**src/rtl/fetch_queue.sv**
```systemverilog
`default_nettype none
// ============================================================================
//  Module   : fetch_queue
//  Purpose  : Instruction fetch unit. It issues one memory request at a time,
//             queues the returned words with their PCs for decode, and
//             discards stale responses after a redirect.
//  Revision : 1.0  initial release
// ============================================================================
module fetch_queue #(
  parameter int          N        = 64,
  parameter int          DEPTH    = 4,
  parameter logic [N-1:0] RESET_PC = '0
) (
  input  logic                     clk,
  input  logic                     reset,
  input  logic                     PCSrc_F,
  input  logic [N-1:0]             PCBranch_F,
  output logic [N-1:0]             imem_addr_F,
  output logic                     imem_req_valid,
  input  logic                     imem_req_ready,
  input  logic                     imem_rsp_valid,
  input  logic [31:0]              imem_rsp_data,
  output logic                     instr_valid_D,
  output logic [31:0]              instr_D,
  output logic [N-1:0]             pc_D,
  input  logic                     instr_ready_D,
  output logic [$clog2(DEPTH):0]   q_count
);

  localparam int PW = $clog2(DEPTH);
  localparam int CW = PW + 1;

  typedef enum logic [1:0] {
    ST_REQ  = 2'd0,  // free to issue a request
    ST_WAIT = 2'd1,  // one request outstanding, response will be queued
    ST_KILL = 2'd2   // one request outstanding, response will be dropped
  } state_t;

  state_t          state_q, state_d;
  logic [N-1:0]    pc_q, pc_d;
  logic [N-1:0]    req_pc_q, req_pc_d;
  logic [PW-1:0]   head_q, head_d;
  logic [PW-1:0]   tail_q, tail_d;
  logic [CW-1:0]   count_q, count_d;
  logic [N-1:0]    ent_pc_q    [DEPTH];
  logic [N-1:0]    ent_pc_d    [DEPTH];
  logic [31:0]     ent_instr_q [DEPTH];
  logic [31:0]     ent_instr_d [DEPTH];

  logic            handshake;
  logic            push;
  logic            pop;
  logic            unused_pcbranch_low;

  // Redirect targets are word aligned, so the low target bits are dropped.
  assign unused_pcbranch_low = ^PCBranch_F[1:0];

  // Request, push and pop qualifiers; a redirect cancels both queue updates.
  always_comb begin
    imem_req_valid = reset && (state_q == ST_REQ) && (count_q < CW'(DEPTH));
    handshake      = imem_req_valid && imem_req_ready;
    push           = (state_q == ST_WAIT) && imem_rsp_valid && !PCSrc_F;
    pop            = (count_q != '0) && instr_ready_D && !PCSrc_F;
    imem_addr_F    = pc_q;
    instr_valid_D  = (count_q != '0);
    instr_D        = ent_instr_q[head_q];
    pc_D           = ent_pc_q[head_q];
    q_count        = count_q;
  end

  // Next-state logic for the FSM, PC, pointers and occupancy.
  always_comb begin
    state_d  = state_q;
    pc_d     = pc_q;
    req_pc_d = req_pc_q;
    head_d   = head_q;
    tail_d   = tail_q;
    count_d  = count_q;
    if (PCSrc_F) begin
      pc_d    = {PCBranch_F[N-1:2], 2'b00};
      count_d = '0;
      head_d  = '0;
      tail_d  = '0;
      case (state_q)
        ST_WAIT, ST_KILL: state_d = imem_rsp_valid ? ST_REQ : ST_KILL;
        default:          state_d = handshake ? ST_KILL : ST_REQ;
      endcase
    end else begin
      case (state_q)
        ST_REQ: begin
          if (handshake) begin
            req_pc_d = pc_q;
            pc_d     = pc_q + {{(N-3){1'b0}}, 3'd4};
            state_d  = ST_WAIT;
          end
        end
        ST_WAIT: if (imem_rsp_valid) state_d = ST_REQ;
        ST_KILL: if (imem_rsp_valid) state_d = ST_REQ;
        default: state_d = ST_REQ;
      endcase
      if (push) tail_d = tail_q + 1'b1;
      if (pop)  head_d = head_q + 1'b1;
      case ({push, pop})
        2'b10:   count_d = count_q + 1'b1;
        2'b01:   count_d = count_q - 1'b1;
        default: count_d = count_q;
      endcase
    end
  end

  // Queue storage: write the returned word and its PC at the tail on a push.
  always_comb begin
    for (int i = 0; i < DEPTH; i++) begin
      ent_pc_d[i]    = ent_pc_q[i];
      ent_instr_d[i] = ent_instr_q[i];
    end
    if (push) begin
      ent_pc_d[tail_q]    = req_pc_q;
      ent_instr_d[tail_q] = imem_rsp_data;
    end
  end

  // State registers with asynchronous active-low reset.
  always_ff @(posedge clk or negedge reset) begin
    if (!reset) begin
      state_q  <= ST_REQ;
      pc_q     <= RESET_PC;
      req_pc_q <= '0;
      head_q   <= '0;
      tail_q   <= '0;
      count_q  <= '0;
      for (int i = 0; i < DEPTH; i++) begin
        ent_pc_q[i]    <= '0;
        ent_instr_q[i] <= '0;
      end
    end else begin
      state_q  <= state_d;
      pc_q     <= pc_d;
      req_pc_q <= req_pc_d;
      head_q   <= head_d;
      tail_q   <= tail_d;
      count_q  <= count_d;
      for (int i = 0; i < DEPTH; i++) begin
        ent_pc_q[i]    <= ent_pc_d[i];
        ent_instr_q[i] <= ent_instr_d[i];
      end
    end
  end

endmodule
`default_nettype wire

```
**config.mk**
```make
export PLATFORM = ihp-sg13g2
export DESIGN_NAME = fetch_queue
export DESIGN_NICKNAME = d
export VERILOG_FILES = /design/src/rtl/fetch_queue.sv
export SDC_FILE = /design/constraint.sdc
export NUM_CORES = 1
export LEC_CHECK = 0
export BUFFER_PORTS_ARGS = -buffer_cell sg13g2_buf_4
export CORE_UTILIZATION = 55
export DETAILED_ROUTE_END_ITERATION = 7
export PLACE_DENSITY = 0.78
export SKIP_LAST_GASP = 1
export SYNTH_ARGS = -nofsm -noshare
export SYNTH_HDL_FRONTEND = slang
export SYNTH_SLANG_ARGS = --single-unit
```
**constraint.sdc**
```tcl
create_clock -name clk -period 2.2 [get_ports clk]
set_clock_uncertainty 0.15 [all_clocks]
set_input_delay 0.11 -clock clk [delete_from_list [all_inputs] [get_ports clk]]
set_output_delay 0.11 -clock clk [all_outputs]
set_load 0.02 [all_outputs]
```
# [Word level (Yosys, flattened, before mapping)]
# Cells that the tools add are included.
[op_classes] n_reduce_logical=20 addsub=5 eq_ne=6 order_cmp=4 n_bitwise=3 n_mux=28
[ops] operator="2-to-1 mux 64 bit" count=6
[ops] operator="bitwise mux 256 bit" count=1
[ops] operator="binary-select mux 64 bit (select 2 bit)" count=1
[ops] operator="bitwise mux 128 bit" count=1
[ops] operator="demux 64 bit (select 2 bit)" count=1
[ops] operator="2-to-1 mux 32 bit" count=3
[ops] operator="adder 64 x 3 -> 64 bit (second input constant)" count=1
[ops] operator="binary-select mux 32 bit (select 2 bit)" count=1
[ops] operator="demux 32 bit (select 2 bit)" count=1
[ops] operator="2-to-1 mux 2 bit" count=10
[ops] operator="logical AND 1 bit" count=8
[ops] operator="nonzero test 2 bit" count=4
[ops] operator="greater-or-equal comparator 3 bit (second input constant)" count=2
[ops] operator="NOT 2 -> 3 bit" count=2
[ops] operator="one-hot mux 3 bit (2 select lines)" count=1
[ops] operator="nonzero test 3 bit" count=2
[ops] operator="adder 2 x 1 -> 2 bit (second input constant)" count=2
[ops] operator="== test 2 x 1 -> 1 bit (second input constant)" count=2
[ops] operator="== test 2 bit (second input constant)" count=2
[ops] operator="one-hot mux 2 bit (2 select lines)" count=1
[ops] operator="AND reduction 2 bit" count=2
[ops] operator="adder 3 x 1 -> 3 bit (second input constant)" count=1
[ops] operator="less-than comparator 3 x 1 -> 1 bit (second input constant)" count=1
[ops] operator="less-than comparator 3 bit (second input constant)" count=1
[ops] operator="9 further kinds" count=9
[totals] register_bits=521

# [Logic depth before layout (Yosys ltp)]
# Gate-level depths: netlist of the first run.
[logic_depth] depth_word=7 ltp_mapped=11

# [Least setup slack after synthesis of the first run]
# No wires, ideal clock.
[synth_timing] kind="register to register" startpoint="register pc_q[14] (netlist: imem_addr_F[14])" endpoint="register pc_q[58] (netlist: imem_addr_F[58])" t_arrival_ns=1.431 setup_time_ns=0.126 path_stages_with_launch=12 path_buffers=5 slack_ns=0.492 required_ns=1.924 path_cell_list="dfrbpq_1 -> buf_8 -> and4_1 -> buf_2 -> and4_1 -> buf_8 -> nand4_1 -> buf_4 -> buf_8 -> nor4_2 -> xnor2_1 -> o21ai_1"
[synth_via] elab_chain_len=4
[synth_lines] element="start: declaration" line_no="40" rtl="logic [N-1:0] pc_q, pc_d;"
[synth_lines] element="start signal: assignment" line_no="138" rtl="pc_q <= pc_d;"
[synth_lines] element="adder 64 x 3 -> 64 bit" line_no="93" rtl="pc_d = pc_q + {{(N-3){1'b0}}, 3'd4};"
[synth_lines] element="2-to-1 mux 64 bit" line_no="91" rtl="if (handshake) begin"
[synth_lines] element="2-to-1 mux 64 bit" line_no="89" rtl="case (state_q)"
[synth_lines] element="2-to-1 mux 64 bit" line_no="79" rtl="if (PCSrc_F) begin"
# Every way passes these cells. The select of a mux whose other input is x is not followed.
# A chain may end at the register's enable or synchronous reset.

# [Worst setup path after layout of the first run]
[layout_timing] startpoint="register count_q[2] (netlist: q_count[2])" endpoint="register pc_q[7] (netlist: imem_addr_F[7])"
[layout_via] elab_chain_len=5
[layout_lines] element="start: declaration" line_no="44" rtl="logic [CW-1:0] count_q, count_d;"
[layout_lines] element="start signal: assignment" line_no="142" rtl="count_q <= count_d;"
[layout_lines] element="less-than comparator 3 bit" line_no="60" rtl="imem_req_valid = reset && (state_q == ST_REQ) && (count_q < CW'(DEPTH));"
[layout_lines] element="logical AND 1 bit" line_no="60"
[layout_lines] element="logical AND 1 bit" line_no="61" rtl="handshake = imem_req_valid && imem_req_ready;"
[layout_lines] element="nonzero test 2 bit (no line)"
[layout_lines] element="AND reduction 2 bit (no line)"
# Every way passes these cells.

==> impl_metrics.yaml, run 1 <==
drt:
  routed-wl-metal3_mm: 34.9
  viasPerCell: 6.85
  drcViolationCount: 0
  drt_iter0_drc: 929
  wl_mm: 80.4
  wl_metal2_mm: 44.0
  ant_nets: 0
  post_drt_wl_per_cell_um: 38.0
  wl_metal4_mm: 1.52
  num_vias: 14480
  drtPass1Iterations: 5
sta:
  min_period_ns: 2.04
  slew_headroom_pct: 81.5
  period_share_pct: 92.6
  timing.hold.ws_ns: 0.100
  setup_viol: 0
  slew_viol_final: 0
  fmax_mhz: 491
  finalSetupTns_ns: 0
  hold_violations: 0
  tightestPinTransition_ns: 0.465
  rsz0062_at_grt: "false"
  fanout_violations: 1
  worst_slack_ns: 0.163
layout:
  stdcell_area_mm2: 0.0513
  nets: 2216
  area_growth_pct: 21.5
  final_cells: 2113
  layout_commonest_cell: "dfrbpq_1"
  antenna_cells: 0
  layout-drive-gt1-share_pct: 19.2
  final_util_pct: 68.2
  final_cell_mix: "dfrbpq_1 (509), mux2_1 (424), buf_4 (271)"
job:
  cap_violations: 0
placed_design:
  gp_congestion: 0.550
  place_ws_ns: 0.256
  dp.cells: 1927
  place_area_mm2: 0.0459
  port_buffers: 260
  dp_hpwl_mm: 59.1
clock_tree:
  htree_levels: 4
  cts_made_buffers: 81
  cts_root_buf: "buf_8"
  cts.sinks: 509
  clkLatencyLatePin_ns: 0.41
  cts.clk_slew.worst_paths_ns: 0.02
  clk_path_buf_depth: 3
  cts_tree: "built"
die:
  n_tap_cell: 0
  design.die.area_mm2: 0.0974
  fp-row-count: 72
  die-width_um: 312
  io_pins: 267
  dieHeight_um: 312
  core_region_area_mm2: 0.0752
  start_util_pct: 56.1
worst_setup_path:
  end_kind: "flip-flop"
  reg2reg_from: "q_count[2]$_DFFE_PN0P_"
  crit_fanout: 6
  cp.arrival_ns: 2.18
  endpoint: "imem_addr_F[7]$_DFFE_PN0P_"
  startpoint: "q_count[2]$_DFFE_PN0P_"
  r2r_cells: 9
  cp-start-kind: "flip-flop"
  cp_num_buf_inv: 3
  critPathTopFamily: "buffers and inverters"
  cp_num_cells: 9
  r2r-end: "imem_addr_F[7]$_DFFE_PN0P_"
  r2r_slack_ns: 0.16
  crit_type: "reg2reg"
  max_stage_delay_ns: 0.38
  slowest_stage: "dlygate4sd3_1"
  worstPathRequired_ns: 2.34
  cp_cell_sequence: "nand2b_1, nor4_2, buf_2, buf_1, nand3_1, nor3_1, xnor2_1, o21ai_1, dlygate4sd3_1"
pwr:
  peakVddDrop_mv: 17.9
  power.density_mw_per_mm2: 509
  leakagePower_nw: 1990
  total_power_mw: 26.1
logic_synthesis:
  ys_seq_area_share_pct: 59.1
  ys_warn_count: 1
  synth.distinct_cells: 32
  syn_inst: 1635
  synth-seq-cells: 509
  syn_area_mm2: 0.0422
  synthFlopType: "dfrbpq_1"
  syn_avg_cell_area_um2: 25.8
global_route:
  grt_pass1_vias: 15695
  antenna_found_initial: 0
  track_usage_pct: 10.6
  gr-total-overflow: 0
  grt_pass1_wl_mm: 122
  grt_max_degree: 17
status:
  violations: "max-fanout violations"
  status: "complete, but fails checks"
worst_hold_path:
  hold_path_class: "in2reg"
==> Yosys cell counts (15+ instances only) <==
cell type  count  area (µm²)
nand2_1      103         748
buf_1        131         951
xnor2_1       50         726
nor2_1        15         109
buf_4         29         421
buf_2         28         254
o21ai_1       76         689
xor2_1        16         232
inv_1         23         125
dfrbpq_1     509       24900
nand4_1       18         196
nor4_1        16         174
nor3_1        27         245
mux4_1        94        3580
mux2_1       424        7690
buf_8         20         472
==> what timing repair did <==
action                                  4_1_cts  5_1_grt
gates resized for setup                       0        1
hold buffers                                104        0
endpoints found under the setup margin        0        1
setup buffers                                 0        0
hold endpoints to repair                    200        0
==> kinds of logic (layout without fill, tap and decap cells) <==
logic type	Yosys count	in the layout	share of synthesized area, %
XOR/XNOR	66	66	2.27
other	1	4	0.0172
AND/OR/NAND/NOR	226	226	4.82
AO/OA/AOI/OAI	84	84	1.84
flip-flops	509	509	59.1
buffers and inverters	231	706	5.27
multiplexers	518	518	26.7
==> how the worst min path moves through the flow <==
stage | to | from | slack, ns | cells after the start
after detailed placement | imem_addr_F[37]$_DFFE_PN0P_ | PCBranch_F[37] | 0.13 | 3
after global placement | imem_addr_F[33]$_DFFE_PN0P_ | PCBranch_F[33] | 0.13 | 3
final | imem_addr_F[35]$_DFFE_PN0P_ | PCBranch_F[35] | 0.10 | 4
after floorplan | ent_instr_q[0]$_DFFE_PN0P_ | reset | 0.06 | 0
after global routing | imem_addr_F[16]$_DFFE_PN0P_ | PCBranch_F[16] | 0.06 | 4
after CTS | imem_addr_F[27]$_DFFE_PN0P_ | PCBranch_F[27] | 0.06 | 4
==> metal layers <==
metal	track usage (%)	vias up	share of wire [%]
Metal1	-	7252	-
Metal2	26.9	6994	55
Metal3	16.5	232	43
Metal4	0.148	2	1.9
Metal5	0	-	0.0037
==> registers in the layout, summed over array words and instances, names as in the netlist <==
name / cells
ent_instr_q: 128
ent_pc_q: 248
head_q: 2
imem_addr_F: 62
q_count: 3
req_pc_q: 62
state_q: 2
tail_q: 2
==> worst register-to-register path: stages (launching register included) <==
cell	delay, ns
dfrbpq_1	0.24
nand2b_1	0.15
nor4_2	0.10
buf_2	0.16
buf_1	0.19
nand3_1	0.20
nor3_1	0.15
xnor2_1	0.14
o21ai_1	0.07
dlygate4sd3_1	0.38
==> area by class of cell <==
cell class / instances / area [µm²]
fill: 2940 / 24000
tie: 4 / 29.0
clock buffer: 82 / 3680
inverter: 23 / 125
sequential: 509 / 24900
multi-input combinational: 894 / 15000
timing repair buffer: 601 / 7480
==> report_power, final <==
part	total (mW)	switching, mW	internal, mW
combinational	3.40	1.42	1.99
sequential	14.6	0.628	14.0
clock	8.07	2.72	5.35
total	26.1	4.76	21.4
Power figures use the tool's default switching activity.
==> run 2: changes to the inputs <==
--- a/config.mk
+++ b/config.mk
@@ -6,7 +6,9 @@
 export NUM_CORES = 1
 export LEC_CHECK = 0
 export BUFFER_PORTS_ARGS = -buffer_cell sg13g2_buf_4
+export CORE_ASPECT_RATIO = 1.5
 export CORE_UTILIZATION = 55
+export CTS_BUF_LIST = sg13g2_buf_16
 export DETAILED_ROUTE_END_ITERATION = 7
 export PLACE_DENSITY = 0.78
 export SKIP_LAST_GASP = 1
==> impl_metrics.yaml, run 2 (synthesis gave the netlist of run 1 again) <==
drt:
  drtPass1Iterations: 4
  num_vias: 14343
  ant_nets: 0
  post_drt_wl_per_cell_um: 38.0
  drt_iter0_drc: 714
  viasPerCell: 6.81
  drcViolationCount: 0
  wl_mm: 80.1
global_route:
  track_usage_pct: 10.8
  grt_pass1_vias: 16003
  grt.busiest_layer: "Metal2"
  grtUsagemetal3_pct: 17.5
  metal4_usage_pct: 0.143
  grt_max_degree: 17
  grt_pass1_wl_mm: 123
  grtUsagemetal2_pct: 26.4
  antenna_found_initial: 0
  gr-total-overflow: 0
sta:
  setup_viol: 0
  timing.hold.ws_ns: 0.0317
  fanout_violations: 1
  min_period_ns: 2.01
  slew_viol_final: 0
  hold_violations: 0
  finalSetupTns_ns: 0
  rsz0062_at_grt: "false"
  period_share_pct: 91.4
  tightestPinTransition_ns: 0.429
  slew_headroom_pct: 82.9
  fmax_mhz: 497
layout:
  top_regs: "ent_pc_q: 248 flops, ent_instr_q: 128 flops"
  antenna_cells: 0
  top_register: "ent_pc_q"
  largest_reg_flops: 248
  area_growth_pct: 21.2
  final_cells: 2107
  final_cell_mix: "dfrbpq_1 (509), mux2_1 (424), buf_4 (268)"
  stdcell_area_mm2: 0.0512
  nets: 2210
  layout-drive-gt1-share_pct: 18.7
  layout_commonest_cell: "dfrbpq_1"
worst_setup_path:
  cp-start-kind: "flip-flop"
  end_kind: "flip-flop"
  reg2reg_from: "q_count[2]$_DFFE_PN0P_"
  crit_fanout: 8
  crit_type: "reg2reg"
  worstPathRequired_ns: 2.23
  cp.arrival_ns: 2.04
  startpoint: "q_count[2]$_DFFE_PN0P_"
die:
  fp-row-count: 89
  die-width_um: 261
  io_pins: 267
  n_tap_cell: 0
  core_region_area_mm2: 0.0759
  dieHeight_um: 374
  start_util_pct: 55.6
  design.die.area_mm2: 0.0978
clock_tree:
  clk_path_buf_depth: 3
  clkLatencyLatePin_ns: 0.32
  cts_tree: "built"
  cts_made_buffers: 81
  cts_setup_buffers: 0
  htree_levels: 4
  cts.clk_slew.worst_paths_ns: 0.02
  cts.sinks: 509
  cts_root_buf: "buf_16"
placed_design:
  place_area_mm2: 0.0459
  dp.cells: 1927
  dp_hpwl_mm: 59.0
  port_buffers: 260
  gp_congestion: 0.533
pwr:
  leakagePower_nw: 2030
  seqPwrFrac_pct: 56.0
  pwr-share-clk_pct: 30.9
  peakVddDrop_mv: 10.3
  switching_share_pct: 18.2
  power.density_mw_per_mm2: 510
  p_switching_mw: 4.75
  combPwrFrac_pct: 13.0
  internal_power_mw: 21.3
status:
  status: "complete, but fails checks"
  violations: "max-fanout violations"
worst_hold_path:
  hold_path_class: "in2async"
job:
  cap_violations: 0
-- run 2: routing by layer --
layer / wire length [µm] / part of all wire, % / vias to the layer above
Metal1: - / - / 7251
Metal5: 0 / 0 / -
Metal2: 42000 / 52 / 6939
Metal4: 1000 / 1.2 / 0
Metal3: 37100 / 46 / 153
-- run 2: through the flow --
step	setup WS [ns]	power (mW)	utilization, %
after floorplan	0.492	16.5	-
after global placement	0.190	17.9	60.4
after detailed placement	0.174	18.0	60.4
after CTS	0.146	26.2	67.4
after global routing	0.0202	26.8	67.4
final	0.189	26.1	67.4
-- run 2: final timing paths --
path,cells past startpoint,slack (ns),end
hold reg to reg,1,0.16,ent_instr_q[48]$_DFFE_PN0P_
setup reg to reg,7,0.19,imem_addr_F[40]$_DFFE_PN0P_
setup / recovery,7,0.19,imem_addr_F[40]$_DFFE_PN0P_
max in group asynchronous,6,0.69,ent_pc_q[20]$_DFFE_PN0P_
hold / removal,2,0.03,imem_addr_F[56]$_DFFE_PN0P_
min in group clk,5,0.12,state_q[0]$_DFFE_PN0P_
-- run 2: power groups by stage --
| stage | clock (mW) | sequential (mW) | combinational [mW] |
|---|---|---|---|
| after floorplan | 0 | 14.4 | 2.07 |
| after global placement | 0 | 14.7 | 3.27 |
| final | 8.07 | 14.6 | 3.40 |
| after global routing | 8.42 | 14.7 | 3.64 |
| after CTS | 8.08 | 14.6 | 3.45 |
| after detailed placement | 0 | 14.7 | 3.30 |
-- run 2: layout make-up --
| type | count | area, µm² |
|---|---|---|
| clock inverters | 1 | 10.9 |
| clock buffers | 81 | 3670 |
| flip-flops and latches | 509 | 24900 |
| inverters | 23 | 125 |
| multi-input cells | 894 | 15000 |
| fillers | 3002 | 24700 |
| repair buffers | 595 | 7330 |
| tie cells | 4 | 29.0 |
-- run 2: critical path: stages, from the launching register on --
cell      delay [ns]
dfrbpq_1        0.21
nand2b_1        0.14
nor4_2          0.36
nand4_1         0.35
buf_1           0.21
nor4_1          0.23
xnor2_1         0.15
o21ai_1         0.08
-- run 2: repair_timing --
item / 4_1_cts / 5_1_grt
hold endpoints to repair: 199 / 0
setup endpoints to repair: 0 / 4
hold buffers: 98 / 0
gates resized for setup: 0 / 1
==> run 3: changes to the inputs <==
--- a/config.mk
+++ b/config.mk
@@ -10,6 +10,7 @@
 export CORE_UTILIZATION = 55
 export CTS_BUF_LIST = sg13g2_buf_16
 export DETAILED_ROUTE_END_ITERATION = 7
+export GPL_TIMING_DRIVEN = 0
 export PLACE_DENSITY = 0.78
 export SKIP_LAST_GASP = 1
 export SYNTH_ARGS = -nofsm -noshare
==> impl_metrics.yaml, run 3 (synthesis gave the netlist of run 1 again) <==
status:
  status: "complete, but fails checks"
  violations: "max-fanout violations"
pwr:
  p_switching_mw: 4.83
  combPwrFrac_pct: 14.7
  internal_power_mw: 21.5
  power.density_mw_per_mm2: 498
  pwr-share-clk_pct: 30.7
  leakagePower_nw: 1940
  switching_share_pct: 18.4
  peakVddDrop_mv: 7.99
  seqPwrFrac_pct: 54.6
global_route:
  grtUsagemetal2_pct: 30.0
  grt_max_degree: 17
  antenna_found_initial: 0
  grt.busiest_layer: "Metal2"
  metal4_usage_pct: 0.0491
  gr-total-overflow: 0
  grtUsagemetal3_pct: 18.7
  grt_pass1_wl_mm: 133
  grt_pass1_vias: 16675
  track_usage_pct: 11.9
layout:
  final_cell_mix: "dfrbpq_1 (505), mux2_1 (424), buf_4 (301)"
  area_growth_pct: 25.1
  stdcell_area_mm2: 0.0528
  antenna_cells: 0
  layout-drive-gt1-share_pct: 21.5
  largest_reg_flops: 248
  final_util_pct: 69.6
  top_register: "ent_pc_q"
  top_regs: "ent_pc_q: 248 flops, ent_instr_q: 128 flops"
  final_cells: 2253
  nets: 2356
  layout_commonest_cell: "dfrbpq_1"
die:
  start_util_pct: 55.6
  core_region_area_mm2: 0.0759
  fp-row-count: 89
  die-width_um: 261
  io_pins: 267
  dieHeight_um: 374
  n_tap_cell: 0
  design.die.area_mm2: 0.0978
clock_tree:
  cts.clk_slew.worst_paths_ns: 0.02
  cts_tree: "built"
  cts_made_buffers: 81
  cts_root_buf: "buf_16"
  htree_levels: 4
  cts.sinks: 509
  clk_path_buf_depth: 3
  clkLatencyLatePin_ns: 0.32
drt:
  drt_iter0_drc: 715
  wl_metal4_mm: 1.48
  drcViolationCount: 0
  drtPass1Iterations: 5
  wl_mm: 89.0
  wl_metal2_mm: 47.3
  post_drt_wl_per_cell_um: 39.5
  routed-wl-metal3_mm: 40.3
  ant_nets: 0
  num_vias: 15285
  viasPerCell: 6.78
worst_setup_path:
  cp_num_buf_inv: 5
  cp_common_cell: "buf_4"
  crit_fanout: 8
  crit_type: "reg2out"
  cp_cell_sequence: "buf_4, buf_4, buf_1, buf_4, mux4_1, buf_4"
  end_kind: "output port"
  cp-start-kind: "flip-flop"
  critPathTopFamily: "buffers and inverters"
  slowest_stage: "dfrbpq_1"
  cp.arrival_ns: 1.83
  max_stage_delay_ns: 0.32
  worstPathRequired_ns: 1.94
  r2r_slack_ns: 0.14
job:
  cap_violations: 0
sta:
  slew_viol_final: 0
  period_share_pct: 95.0
  fmax_mhz: 478
  slew_headroom_pct: 80.7
  hold_violations: 0
  fanout_violations: 1
  tightestPinTransition_ns: 0.485
  setup_viol: 0
  rsz0062_at_grt: "false"
  min_period_ns: 2.09
placed_design:
  dp_hpwl_mm: 66.7
  port_buffers: 259
  place_area_mm2: 0.0473
  gp_congestion: 0.538
  dp.cells: 2076
worst_hold_path:
  hold_path_class: "in2async"
[run 3: cell types whose count changed in the layout (fill, tap and decap cells not counted), moves of 4 or more]
cell,before,now
buf_1,195,266
buf_4,268,301
buf_2,26,57
buf_8,8,21
nor3_1,27,19
nor3_2,2,10
dfrbpq_1,509,505
dfrbpq_2,0,4
[run 3: layout make-up]
cell class / count / area [µm²]
flip-flops and latches: 509 / 24900
fillers: 2957 / 23100
multi-input cells: 894 / 15100
repair buffers: 535 / 6790
clock buffers: 81 / 3670
plain buffers: 206 / 2090
inverters: 23 / 125
tie cells: 4 / 29.0
clock inverters: 1 / 10.9
[run 3: worst paths after layout]
kind / from / end / cells past startpoint
max: head_q[0]$_DFFE_PN0P_ / pc_D[26] / 6
min: reset / imem_addr_F[62]$_DFFE_PN0P_ / 2
max reg2reg: q_count[2]$_DFFE_PN0P_ / imem_addr_F[40]$_DFFE_PN0P_ / 12
min reg2reg: ent_pc_q[119]$_DFFE_PN0P_ / ent_pc_q[119]$_DFFE_PN0P_ / 1
max in group asynchronous: reset / ent_pc_q[163]$_DFFE_PN0P_ / 6
min in group clk: imem_req_ready / imem_addr_F[2]$_DFFE_PN0P_ / 6
[run 3: per-stage QoR]
stage	setup WS (ns)	hold slack, ns	setup TNS (ns)	total power [mW]
finish	0.110	0.0474	0	26.3
global route	0.00500	0.0318	0	27.0
CTS	-0.000138	0.00649	-0.000138	26.3
detailed placement	-0.993	0.126	-108.51	18.2
global placement	-2.50	0.126	-915.48	18.1
floorplan	0.492	0.0570	0	16.5
[run 3: power groups by stage]
stage	combinational, mW	sequential [mW]	clock [mW]
3_5_place_dp	3.74	14.4	0
2_1_floorplan	2.07	14.4	0
4_1_cts	3.89	14.4	8.09
6_report	3.86	14.4	8.08
3_3_place_gp	3.62	14.5	0
5_1_grt	4.14	14.4	8.44
[run 3: metal layers]
layer | share of wire, % | up-vias
Metal2 | 53 | 7529
Metal3 | 45 | 209
Metal4 | 1.7 | 4
Metal5 | 0.0067 | -
Metal1 | - | 7543
[run 3: repair_timing]
| action | CTS | global route |
|---|---|---|
| gates resized for setup | 45 | 27 |
| endpoints found under the hold margin | 197 | 0 |
| setup buffers | 1 | 2 |
| hold buffers | 96 | 0 |
| setup endpoints to repair | 300 | 211 |
| pin swaps | 2 | 6 |
